## src/rtl/switch_port_arbiter.sv

```systemverilog
// Round-robin per-output arbiter for the 4-port switch; grants are held for a whole packet.
// Optional macro ARB_TIMEOUT_EN adds a per-output hold limit (MAX_HOLD) with forced release.
module switch_port_arbiter #(
  parameter int NPORTS   = 4,
  parameter int MAX_HOLD = 16
) (
  input  logic                     clk,
  input  logic                     reset,
  input  logic [NPORTS-1:0]        valid_in,
  input  logic [8*NPORTS-1:0]      addr_in,
  input  logic [NPORTS-1:0]        rcv_rdy,
  output logic [NPORTS*NPORTS-1:0] out_sel,
  output logic [NPORTS-1:0]        in_gnt,
  output logic [NPORTS-1:0]        port_busy,
  output logic [NPORTS-1:0]        timeout_evt
);

  typedef enum logic {IDLE, HOLD} state_t;

  state_t            state_q [NPORTS];
  state_t            state_d [NPORTS];
  logic [1:0]        src_q   [NPORTS];
  logic [1:0]        src_d   [NPORTS];
  logic [1:0]        rr_q    [NPORTS];
  logic [1:0]        rr_d    [NPORTS];
  logic [NPORTS-1:0] req     [NPORTS];
  logic [NPORTS-1:0] gnt;
  logic [NPORTS-1:0] blocked;
  logic              unused_addr_bits;

`ifdef ARB_TIMEOUT_EN
  localparam int CW = $clog2(MAX_HOLD) + 1;
  logic [CW-1:0]     cnt_q [NPORTS];
  logic [CW-1:0]     cnt_d [NPORTS];
  logic [NPORTS-1:0] blocked_q;
  logic [NPORTS-1:0] block_set;
  logic [NPORTS-1:0] evt_d;
  assign blocked = blocked_q;
`else
  localparam int unused_max_hold = MAX_HOLD;
  assign blocked     = '0;
  assign timeout_evt = '0;
`endif

  // First requester at or after ptr, wrapping through the 2-bit index.
  function automatic logic [1:0] pick(input logic [NPORTS-1:0] r, input logic [1:0] ptr);
    logic [1:0] idx;
    logic       found;
    pick  = ptr;
    found = 1'b0;
    for (int unsigned k = 0; k < NPORTS; k++) begin
      idx = ptr + 2'(k);
      if (!found && r[idx]) begin
        pick  = idx;
        found = 1'b1;
      end
    end
  endfunction

  always_comb begin
    gnt       = '0;
    out_sel   = '0;
    port_busy = '0;
    for (int unsigned o = 0; o < NPORTS; o++) begin
      if (state_q[o] == HOLD) begin
        gnt[src_q[o]]                  = 1'b1;
        port_busy[o]                   = 1'b1;
        out_sel[NPORTS*o +: NPORTS]    = NPORTS'(1) << src_q[o];
      end
    end
  end

  assign in_gnt = gnt;

  always_comb begin
    unused_addr_bits = 1'b0;
    for (int unsigned o = 0; o < NPORTS; o++) begin
      req[o] = '0;
      for (int unsigned i = 0; i < NPORTS; i++) begin
        req[o][i] = valid_in[i] && (addr_in[8*i +: 2] == 2'(o)) && !gnt[i] && !blocked[i];
      end
      unused_addr_bits = unused_addr_bits ^ (^addr_in[8*o+2 +: 6]);
    end
  end

  always_comb begin
`ifdef ARB_TIMEOUT_EN
    block_set = '0;
    evt_d     = '0;
`endif
    for (int unsigned o = 0; o < NPORTS; o++) begin
      state_d[o] = state_q[o];
      src_d[o]   = src_q[o];
      rr_d[o]    = rr_q[o];
`ifdef ARB_TIMEOUT_EN
      cnt_d[o]   = '0;
`endif
      case (state_q[o])
        IDLE: begin
          if (rcv_rdy[o] && (|req[o])) begin
            state_d[o] = HOLD;
            src_d[o]   = pick(req[o], rr_q[o]);
          end
        end
        HOLD: begin
          if (!valid_in[src_q[o]]) begin
            state_d[o] = IDLE;
            rr_d[o]    = src_q[o] + 2'd1;
          end
`ifdef ARB_TIMEOUT_EN
          else if (cnt_q[o] == CW'(MAX_HOLD - 1)) begin
            state_d[o]          = IDLE;
            rr_d[o]             = src_q[o] + 2'd1;
            evt_d[o]            = 1'b1;
            block_set[src_q[o]] = 1'b1;
          end else begin
            cnt_d[o] = cnt_q[o] + 1'b1;
          end
`endif
        end
        default: state_d[o] = IDLE;
      endcase
    end
  end

  always_ff @(posedge clk) begin
    if (!reset) begin
      for (int unsigned o = 0; o < NPORTS; o++) begin
        state_q[o] <= IDLE;
        src_q[o]   <= '0;
        rr_q[o]    <= '0;
      end
    end else begin
      for (int unsigned o = 0; o < NPORTS; o++) begin
        state_q[o] <= state_d[o];
        src_q[o]   <= src_d[o];
        rr_q[o]    <= rr_d[o];
      end
    end
  end

`ifdef ARB_TIMEOUT_EN
  // A force-released input stays masked until its packet finally ends.
  always_ff @(posedge clk) begin
    if (!reset) begin
      for (int unsigned o = 0; o < NPORTS; o++) cnt_q[o] <= '0;
      blocked_q   <= '0;
      timeout_evt <= '0;
    end else begin
      for (int unsigned o = 0; o < NPORTS; o++) cnt_q[o] <= cnt_d[o];
      blocked_q   <= (blocked_q | block_set) & valid_in;
      timeout_evt <= evt_d;
    end
  end
`endif

endmodule

```

## config.mk

```make
export PLATFORM = ihp-sg13g2
export DESIGN_NAME = switch_port_arbiter
export DESIGN_NICKNAME = d
export VERILOG_FILES = /design/src/rtl/switch_port_arbiter.sv
export SDC_FILE = /design/constraint.sdc
export NUM_CORES = 1
export LEC_CHECK = 0
export BUFFER_PORTS_ARGS = -buffer_cell sg13g2_buf_2
export CORE_UTILIZATION = 35
export DETAILED_ROUTE_END_ITERATION = 10
export PLACE_DENSITY = 0.58
export SETUP_SLACK_MARGIN = 0.5
export SLEW_MARGIN = 40
export SYNTH_ARGS = -nofsm -noshare
export SYNTH_HDL_FRONTEND = slang
export SYNTH_SLANG_ARGS = --single-unit
```

## constraint.sdc

```tcl
create_clock -name clk -period 2.05 [get_ports clk]
set_input_delay 0.41 -clock clk [delete_from_list [all_inputs] [get_ports clk]]
set_output_delay 0.41 -clock clk [all_outputs]
set_load 0.02 [all_outputs]
```

==> flow_metrics.py, run 1 <==
metrics = {
    "detailed_routing": {
        "routed_wl_um": 7770,
        "initialDrtViolationCount": 112,
        "vias": 1902,
        "drt-vias-per-instance": 5.78,
        "dr.pass1.iters": 4,
        "wl_per_cell_um": 23.6,
        "ant_nets": 0,
        "drc": 0,
    },
    "sta": {
        "rsz0062_at_grt": "no",
        "hold_violations": 0,
        "slew_viol_final": 0,
        "worst_pin_slew_ns": 0.281,
        "drv_fanout": 0,
        "clock.fmax_mhz": 673,
        "post-route-min-period_ns": 1.49,
        "setup_violations": 0,
        "worst_slack_ns": 0.564,
        "finalCritPeriodShare": 0.725,
        "clock_skew_ns": 0.00477,
        "maxSlewHeadroom": 0.888,
        "tns_ns": 0,
    },
    "floorplanning": {
        "rows": 25,
        "die-area_um2": 17300,
        "die_h_um": 131,
        "initial_core_util": 0.359,
        "tap-cell-count": 0,
        "fp.dieW_um": 131,
        "ioPinCount": 70,
        "coreArea_um2": 9070,
    },
    "critical_path": {
        "timing.rr.end": "src_q[1][1]",
        "crit_type": "reg2reg",
        "cp_num_buf_inv": 1,
        "regToRegStartpoint": "state_q[1]",
        "max_stage_delay_ns": 0.30,
        "path_max_fanout": 8,
        "required_ns": 2.13,
        "arrival_ns": 1.56,
        "reg2reg_depth": 8,
        "cpLargestDelayFamily": "simple AND/OR/NAND/NOR gates",
        "worstSetupEndpointType": "register",
        "rrSetupSlack_ns": 0.56,
        "worst_setup_path_start_kind": "register",
        "path_cells": "nor2b_1 > a22oi_1 > and4_1 > or2_1 > o21ai_1 > buf_1 > a21oi_1 > and2_1",
        "cpMaxStageDelayCell": "and4_1",
    },
    "worst_hold_path": {
        "hold_end": "rr_q[1][0]",
        "whs_path_depth": 2,
        "hp-class": "reg2reg",
        "hold_start": "rr_q[1][0]",
    },
    "synth": {
        "synth_comb_area_leader": "simple AND/OR/NAND/NOR gates",
        "synth_area_per_cell_um2": 13.1,
        "seq_area_frac_synth": 0.301,
        "yosys_warnings": 1,
        "synth_flop_cell": "dfrbpq_1",
        "syn_inst": 249,
        "synth_xor_area_frac": 0.0178,
        "synth-seq-cells": 20,
        "synth-simple-area-share": 0.363,
        "syn_area_um2": 3260,
        "synthMuxAreaShare": 0.0468,
        "synth_cell_type_count": 35,
        "synth-compound-area-share": 0.155,
    },
    "cells_and_area": {
        "fill_cells": 610,
        "postLayoutCoreUtil": 0.433,
        "diodes": 0,
        "area_delta_synth_final_pct": 20.7,
        "nNetsFinal": 373,
        "drive_gt1_frac": 0.222,
    },
    "placed_design": {
        "dp_hpwl_um": 6160,
        "pre_cts_slack_ns": 0.408,
        "place_congestion": 0.497,
        "io_buffer_count": 41,
    },
    "grt": {
        "overflow": 0,
        "grt_max_degree": 9,
        "grt_use_total": 0.0607,
        "grt_pass1_vias": 1872,
        "antenna_found_initial": 0,
        "grt_pass1_wl_um": 11700,
    },
    "pwr": {
        "leakagePower_nw": 329,
        "power_density_nw_per_um2": 245,
        "peakVddDrop_mv": 3.60,
        "finalPower_uw": 962,
    },
    "job": {
        "cap_violations": 0,
    },
    "clock_tree": {
        "cts_max_level": 2,
        "clk_latency_ns": 0.19,
        "cts_tree": "built",
        "clkTransAtPathRegs_ns": 0.04,
        "hold_buffers": 0,
        "cts_made_buffers": 5,
        "clockRootBuffer": "buf_4",
        "cts.sinks": 20,
        "clk_path_buf_depth": 2,
    },
    "status": {
        "status": "finished, final reports clean",
    },
}
-- stage by stage --
step,hold WS [ns],cell area [um^2],std cells
floorplan,0.294,3420,271
global placement,0.314,3660,304
detailed placement,0.315,3660,304
CTS,0.326,3760,311
global route,0.348,3930,329
finish,0.327,3930,329
-- synthesized netlist by cell type (6+ instances only) --
master	instances	area, um^2
a21oi_1	21	191
a221oi_1	6	87.1
and2_1	6	54.4
and4_1	6	87.1
buf_1	9	65.3
dfrbpq_1	20	980
inv_1	33	180
nand2_1	13	94.3
nand2b_1	11	99.8
nand3_1	13	118
nand3b_1	9	114
nor2_1	24	174
nor2b_1	12	109
nor3_1	6	54.4
o21ai_1	16	145
-- how the worst max path moves through the flow --
stage | depth (start not counted) | endpoint | start
global route | 9 | src_q[2][1] | src_q[3][1]
detailed placement | 7 | src_q[2][0] | src_q[2][1]
CTS | 8 | src_q[1][1] | src_q[0][0]
finish | 8 | src_q[1][1] | state_q[1]
global placement | 7 | src_q[2][0] | src_q[2][1]
floorplan | 7 | src_q[2][0] | src_q[2][1]
-- kinds of logic after synthesis --
family	Yosys count
compound gates	50
mux	4
xor+xnor	4
flops	20
simple gates	121
buf+inv	48
other cells	2
-- registers in the layout (all words and copies together), names as in the netlist --
register,cells
rr_q,8
src_q,8
state_q,4
-- layer usage --
layer / vias to the layer above / wire length, um / track usage
Metal1: 1009 / - / -
Metal2: 858 / 4120 / 0.148
Metal3: 35 / 3470 / 0.0993
Metal4: 0 / 184 / 0.00109
Metal5: - / 0 / 0
-- timing repair --
| action | 4_1_cts | 5_1_grt |
|---|---|---|
| endpoints found under the hold margin | 0 | 0 |
| setup buffers | 2 | 18 |
| resized for setup | 2 | 12 |
| pin swaps | 1 | 12 |
| endpoints found under the setup margin | 9 | 11 |
-- area by class of cell --
class / count / area (um^2) / area share
Multi-Input combinational cell: 179 / 1910 / 0.487
Clock buffer: 5 / 72.6 / 0.0185
Timing Repair Buffer: 67 / 582 / 0.148
Tie cell: 24 / 174 / 0.0443
Sequential cell: 20 / 998 / 0.254
Inverter: 34 / 191 / 0.0485
-- report_power, final --
| group | switching (mW) | total [mW] | internal (mW) |
|---|---|---|---|
| Clock | 0.0932 | 0.183 | 0.0898 |
| Combinational | 0.110 | 0.198 | 0.0880 |
| Sequential | 0.0229 | 0.581 | 0.558 |
| Total | 0.226 | 0.962 | 0.736 |
-- layout by cell type, fill, tap and decap left out, types with 7 or more instances in the layout --
cell type	Yosys	routed
dfrbpq_2	0	10
nor2_1	24	23
nand3_1	13	13
tiehi	1	20
buf_4	1	7
nand3b_1	9	9
o21ai_1	16	16
dfrbpq_1	20	10
nand2_1	13	12
nand2b_1	11	11
buf_1	9	20
a21oi_1	21	21
buf_2	0	45
inv_1	33	33
nor2b_1	12	12
-- tightest hold or removal path, stage by stage (launching register included) --
cell	delay, ns
dfrbpq_1	0.19
a21oi_1	0.07
nor2_1	0.03
Note: power is estimated with default switching activity, not from simulation.
==> inputs of run 2 (changes only) <==
- clock period: 2.05 -> 1.4 ns (I/O delays scaled with it)
==> flow_metrics.py, run 2 (synthesis gave the netlist of run 1 again) <==
metrics = {
    "sta": {
        "rsz0062_at_grt": "yes",
        "maxSlewHeadroom": 0.928,
        "clock.fmax_mhz": 717,
        "worst_pin_slew_ns": 0.181,
        "finalCritPeriodShare": 0.996,
        "hold_violations": 0,
        "clock_skew_ns": 0.00311,
        "drv_fanout": 0,
        "post-route-min-period_ns": 1.39,
        "setup_violations": 0,
        "slew_viol_final": 0,
        "worst_slack_ns": 0.00605,
    },
    "critical_path": {
        "path_max_fanout": 4,
        "required_ns": 1.47,
        "crit_type": "reg2reg",
        "worstSetupEndpointType": "register",
        "worst_setup_path_start_kind": "register",
        "arrival_ns": 1.47,
    },
    "cells_and_area": {
        "top_regs": "rr_q: 8 flops, src_q: 8 flops, state_q: 4 flops",
        "nNetsFinal": 447,
        "seq_area_um2": 1000,
        "area_delta_synth_final_pct": 56.8,
        "multi_input_area_um2": 2020,
        "mostFrequentLayoutCells": "buf_1, buf_2, buf_8",
        "final_common_cell": "buf_1",
        "fill_cells": 544,
        "instances_no_fill": 403,
        "drive_gt1_frac": 0.355,
        "diodes": 0,
    },
    "clock_tree": {
        "cts.sinks": 20,
        "clockRootBuffer": "buf_4",
        "cts_max_level": 2,
        "clk_path_buf_depth": 2,
        "cts_made_buffers": 5,
        "clk_latency_ns": 0.19,
        "cts_tree": "built",
        "clkTransAtPathRegs_ns": 0.04,
    },
    "worst_hold_path": {
        "hp-class": "in2reg",
    },
    "placed_design": {
        "place_congestion": 0.522,
        "dp_hpwl_um": 6330,
        "pre_cts_slack_ns": 0.0103,
        "io_buffer_count": 41,
        "dp.cells": 342,
    },
    "detailed_routing": {
        "initialDrtViolationCount": 106,
        "ant_nets": 0,
        "dr.pass1.iters": 4,
        "wl_per_cell_um": 21.9,
        "wl_metal2_um": 4800,
        "routed_wl_um": 8840,
        "drc": 0,
        "vias": 2192,
        "route.metal4.wl_um": 251,
        "drt-vias-per-instance": 5.44,
        "metal3WireLength_um": 3780,
    },
    "pwr": {
        "power_density_nw_per_um2": 304,
        "leakagePower_nw": 282,
        "finalPower_mw": 1.55,
        "peakVddDrop_mv": 3.05,
    },
    "floorplanning": {
        "die_h_um": 131,
        "die-area_um2": 17300,
        "ioPinCount": 70,
        "initial_core_util": 0.359,
        "rows": 25,
        "tap-cell-count": 0,
        "coreArea_um2": 9070,
        "fp.dieW_um": 131,
    },
    "grt": {
        "antenna_found_initial": 0,
        "grt_max_degree": 9,
        "overflow": 0,
        "grt_pass1_wl_um": 13200,
        "grt_pass1_vias": 2154,
        "grt_use_total": 0.0672,
    },
    "job": {
        "cap_violations": 0,
    },
    "status": {
        "status": "finished, final reports clean",
    },
}
run 2: changes by cell type in the layout (fill, tap and decap cells not counted), sizes merged:
cell / change
buf: +74
run 2: repair_timing:
action / 4_1_cts / 5_1_grt
setup endpoints to repair: 44 / 44
gates resized for setup: 53 / 57
hold buffers: 0 / 0
setup buffers: 37 / 19
pin swaps: 31 / 31
run 2: where the power goes:
| part | internal, mW | total, mW | switching (mW) |
|---|---|---|---|
| clock | 0.132 | 0.268 | 0.136 |
| combinational | 0.238 | 0.446 | 0.208 |
| sequential | 0.818 | 0.841 | 0.0225 |
| total | 1.19 | 1.55 | 0.366 |
run 2: layer usage:
metal | up-vias | track usage | part of all wire
Metal5 | - | 0 | 0.00091
Metal2 | 989 | 0.170 | 0.54
Metal3 | 42 | 0.107 | 0.43
Metal4 | 2 | 0 | 0.028
Metal1 | 1159 | - | -
run 2: final cells by class:
type	instances	share of cell area
multi-input combinational	179	0.396
inverter	34	0.0423
sequential	20	0.196
tie	24	0.0341
timing repair buffer	141	0.317
clock buffer	5	0.0142
run 2: worst paths after layout:
kind	start	end	slack (ns)	cells past startpoint
worst max-delay path	src_q[3][0]	src_q[2][0]	0.006	10
worst min-delay path	reset	src_q[0][0]	0.30	3
worst max register to register	src_q[3][0]	src_q[2][0]	0.006	10
worst min register to register	rr_q[1][0]	rr_q[1][0]	0.33	2
run 2: per-stage QoR:
step,hold slack (ns),setup TNS (ns),instance area (um^2),utilization
after global placement,0.320,0,3960,0.436
after floorplan,0.294,-0.370,3430,-
after detailed placement,0.323,0,3960,0.436
final,0.304,0,5110,0.563
after global routing,0.295,-0.369,5110,0.563
after CTS,0.291,0,4610,0.509
run 2: worst max-delay path: stages, from the launching register on:
cell and delay, ns:
dfrbpq_2 0.21, nand3_1 0.09, and4_2 0.25, inv_4 0.04, buf_2 0.08, buf_8 0.07
or4_1 0.16, a22oi_1 0.09, nor2b_1 0.06, nor4_2 0.13, nand2b_1 0.09
==> inputs of run 3 (changes only) <==
- RECOVER_POWER: unset -> 100
==> flow_metrics.py, run 3 (synthesis gave the netlist of run 1 again) <==
metrics = {
    "clock_tree": {
        "cts.sinks": 20,
        "hold_buffers": 0,
        "cts_made_buffers": 5,
        "cts_max_level": 2,
        "cts_tree": "built",
        "clkTransAtPathRegs_ns": 0.04,
        "clockRootBuffer": "buf_4",
        "clk_latency_ns": 0.19,
        "clk_path_buf_depth": 2,
    },
    "cells_and_area": {
        "drive_gt1_frac": 0.325,
        "nNetsFinal": 447,
        "fill_cells": 552,
        "top_regs": "rr_q: 8 flops, src_q: 8 flops, state_q: 4 flops",
        "instances_no_fill": 403,
        "final_common_cell": "buf_1",
        "diodes": 0,
        "mostFrequentLayoutCells": "buf_1, buf_2, buf_8",
        "postLayoutCoreUtil": 0.558,
        "area_delta_synth_final_pct": 55.3,
        "stdcell_area_um2": 5060,
    },
    "detailed_routing": {
        "ant_nets": 0,
        "drc": 0,
        "drt-vias-per-instance": 5.41,
        "dr.pass1.iters": 4,
        "wl_per_cell_um": 21.9,
        "vias": 2181,
        "routed_wl_um": 8840,
        "initialDrtViolationCount": 129,
    },
    "floorplanning": {
        "fp.dieW_um": 131,
        "ioPinCount": 70,
        "coreArea_um2": 9070,
        "die-area_um2": 17300,
        "die_h_um": 131,
        "rows": 25,
        "tap-cell-count": 0,
        "initial_core_util": 0.359,
    },
    "placed_design": {
        "place_congestion": 0.522,
        "placed_area_um2": 3960,
        "io_buffer_count": 41,
        "dp.cells": 342,
        "dp_hpwl_um": 6330,
    },
    "critical_path": {
        "cpLargestDelayFamily": "simple AND/OR/NAND/NOR gates",
        "arrival_ns": 1.47,
        "max_stage_delay_ns": 0.25,
        "crit_type": "reg2reg",
        "path_cells": "nand3_1 > and4_2 > inv_4 > buf_2 > buf_8 > or4_1 > a22oi_1 > nor2b_1 > nor4_2 > nand2b_1",
        "cpMaxStageDelayCell": "and4_2",
        "path_max_fanout": 5,
        "cp_num_buf_inv": 3,
        "required_ns": 1.47,
        "worst_setup_path_start_kind": "register",
        "worstSetupEndpointType": "register",
    },
    "grt": {
        "grt_pass1_wl_um": 13200,
        "antenna_found_initial": 0,
        "grt_use_total": 0.0672,
        "overflow": 0,
        "grt_pass1_vias": 2154,
        "grt_max_degree": 9,
    },
    "sta": {
        "holdWs_ns": 0.305,
        "maxSlewHeadroom": 0.929,
        "clock.fmax_mhz": 717,
        "worst_pin_slew_ns": 0.179,
        "finalCritPeriodShare": 0.997,
        "post-route-min-period_ns": 1.40,
        "hold_violations": 0,
        "setup_violations": 0,
        "clock_skew_ns": 0.00342,
        "drv_fanout": 0,
        "rsz0062_at_grt": "yes",
        "slew_viol_final": 0,
    },
    "pwr": {
        "leakagePower_nw": 283,
        "peakVddDrop_mv": 3.11,
        "finalPower_mw": 1.55,
        "power_density_nw_per_um2": 306,
    },
    "worst_hold_path": {
        "hp-class": "in2reg",
    },
    "job": {
        "cap_violations": 0,
    },
    "status": {
        "status": "finished, final reports clean",
    },
}
[run 3: stage by stage]
stage / setup TNS [ns] / worst slack (ns)
3_5_place_dp: 0 / 0.0103
2_1_floorplan: -0.370 / -0.115
3_3_place_gp: 0 / 0.0259
4_1_cts: 0 / 0.0407
6_report: 0 / 0.00468
5_1_grt: -0.375 / -0.0717
[run 3: final timing paths]
check / start / endpoint / slack (ns) / depth (start not counted)
worst max register to register: state_q[3] / src_q[2][0] / 0.005 / 10
worst min-delay path: reset / src_q[0][0] / 0.30 / 3
worst min register to register: rr_q[1][0] / rr_q[1][0] / 0.33 / 2
worst max-delay path: state_q[3] / src_q[2][0] / 0.005 / 10
[run 3: timing repair]
action	in CTS	in global routing
pin swaps	31	31
setup buffers	37	19
resized for setup	53	57
setup endpoints to repair	44	44
hold endpoints to repair	0	0
[run 3: metal layers]
layer	GRT usage	wire (um)
Metal5	0	26
Metal4	0	279
Metal2	0.170	4780
Metal3	0.107	3750
[run 3: power by group]
group          switching, mW  internal, mW
Sequential            0.0226         0.818
Clock                  0.136         0.132
Combinational          0.207         0.233
Total                  0.365          1.18
[run 3: cell type report]
class	instances	area, um^2	share of cell area
clock buffer	5	72.6	0.0143
inverter	34	212	0.0420
multi-input combinational	179	2000	0.396
sequential	20	1000	0.198
tie	24	174	0.0344
timing repair buffer	141	1600	0.316
[run 3: worst min-delay path, cell delays in order]
cell and delay, ns:
buf_2 0.09, o21ai_1 0.05, a221oi_1 0.04
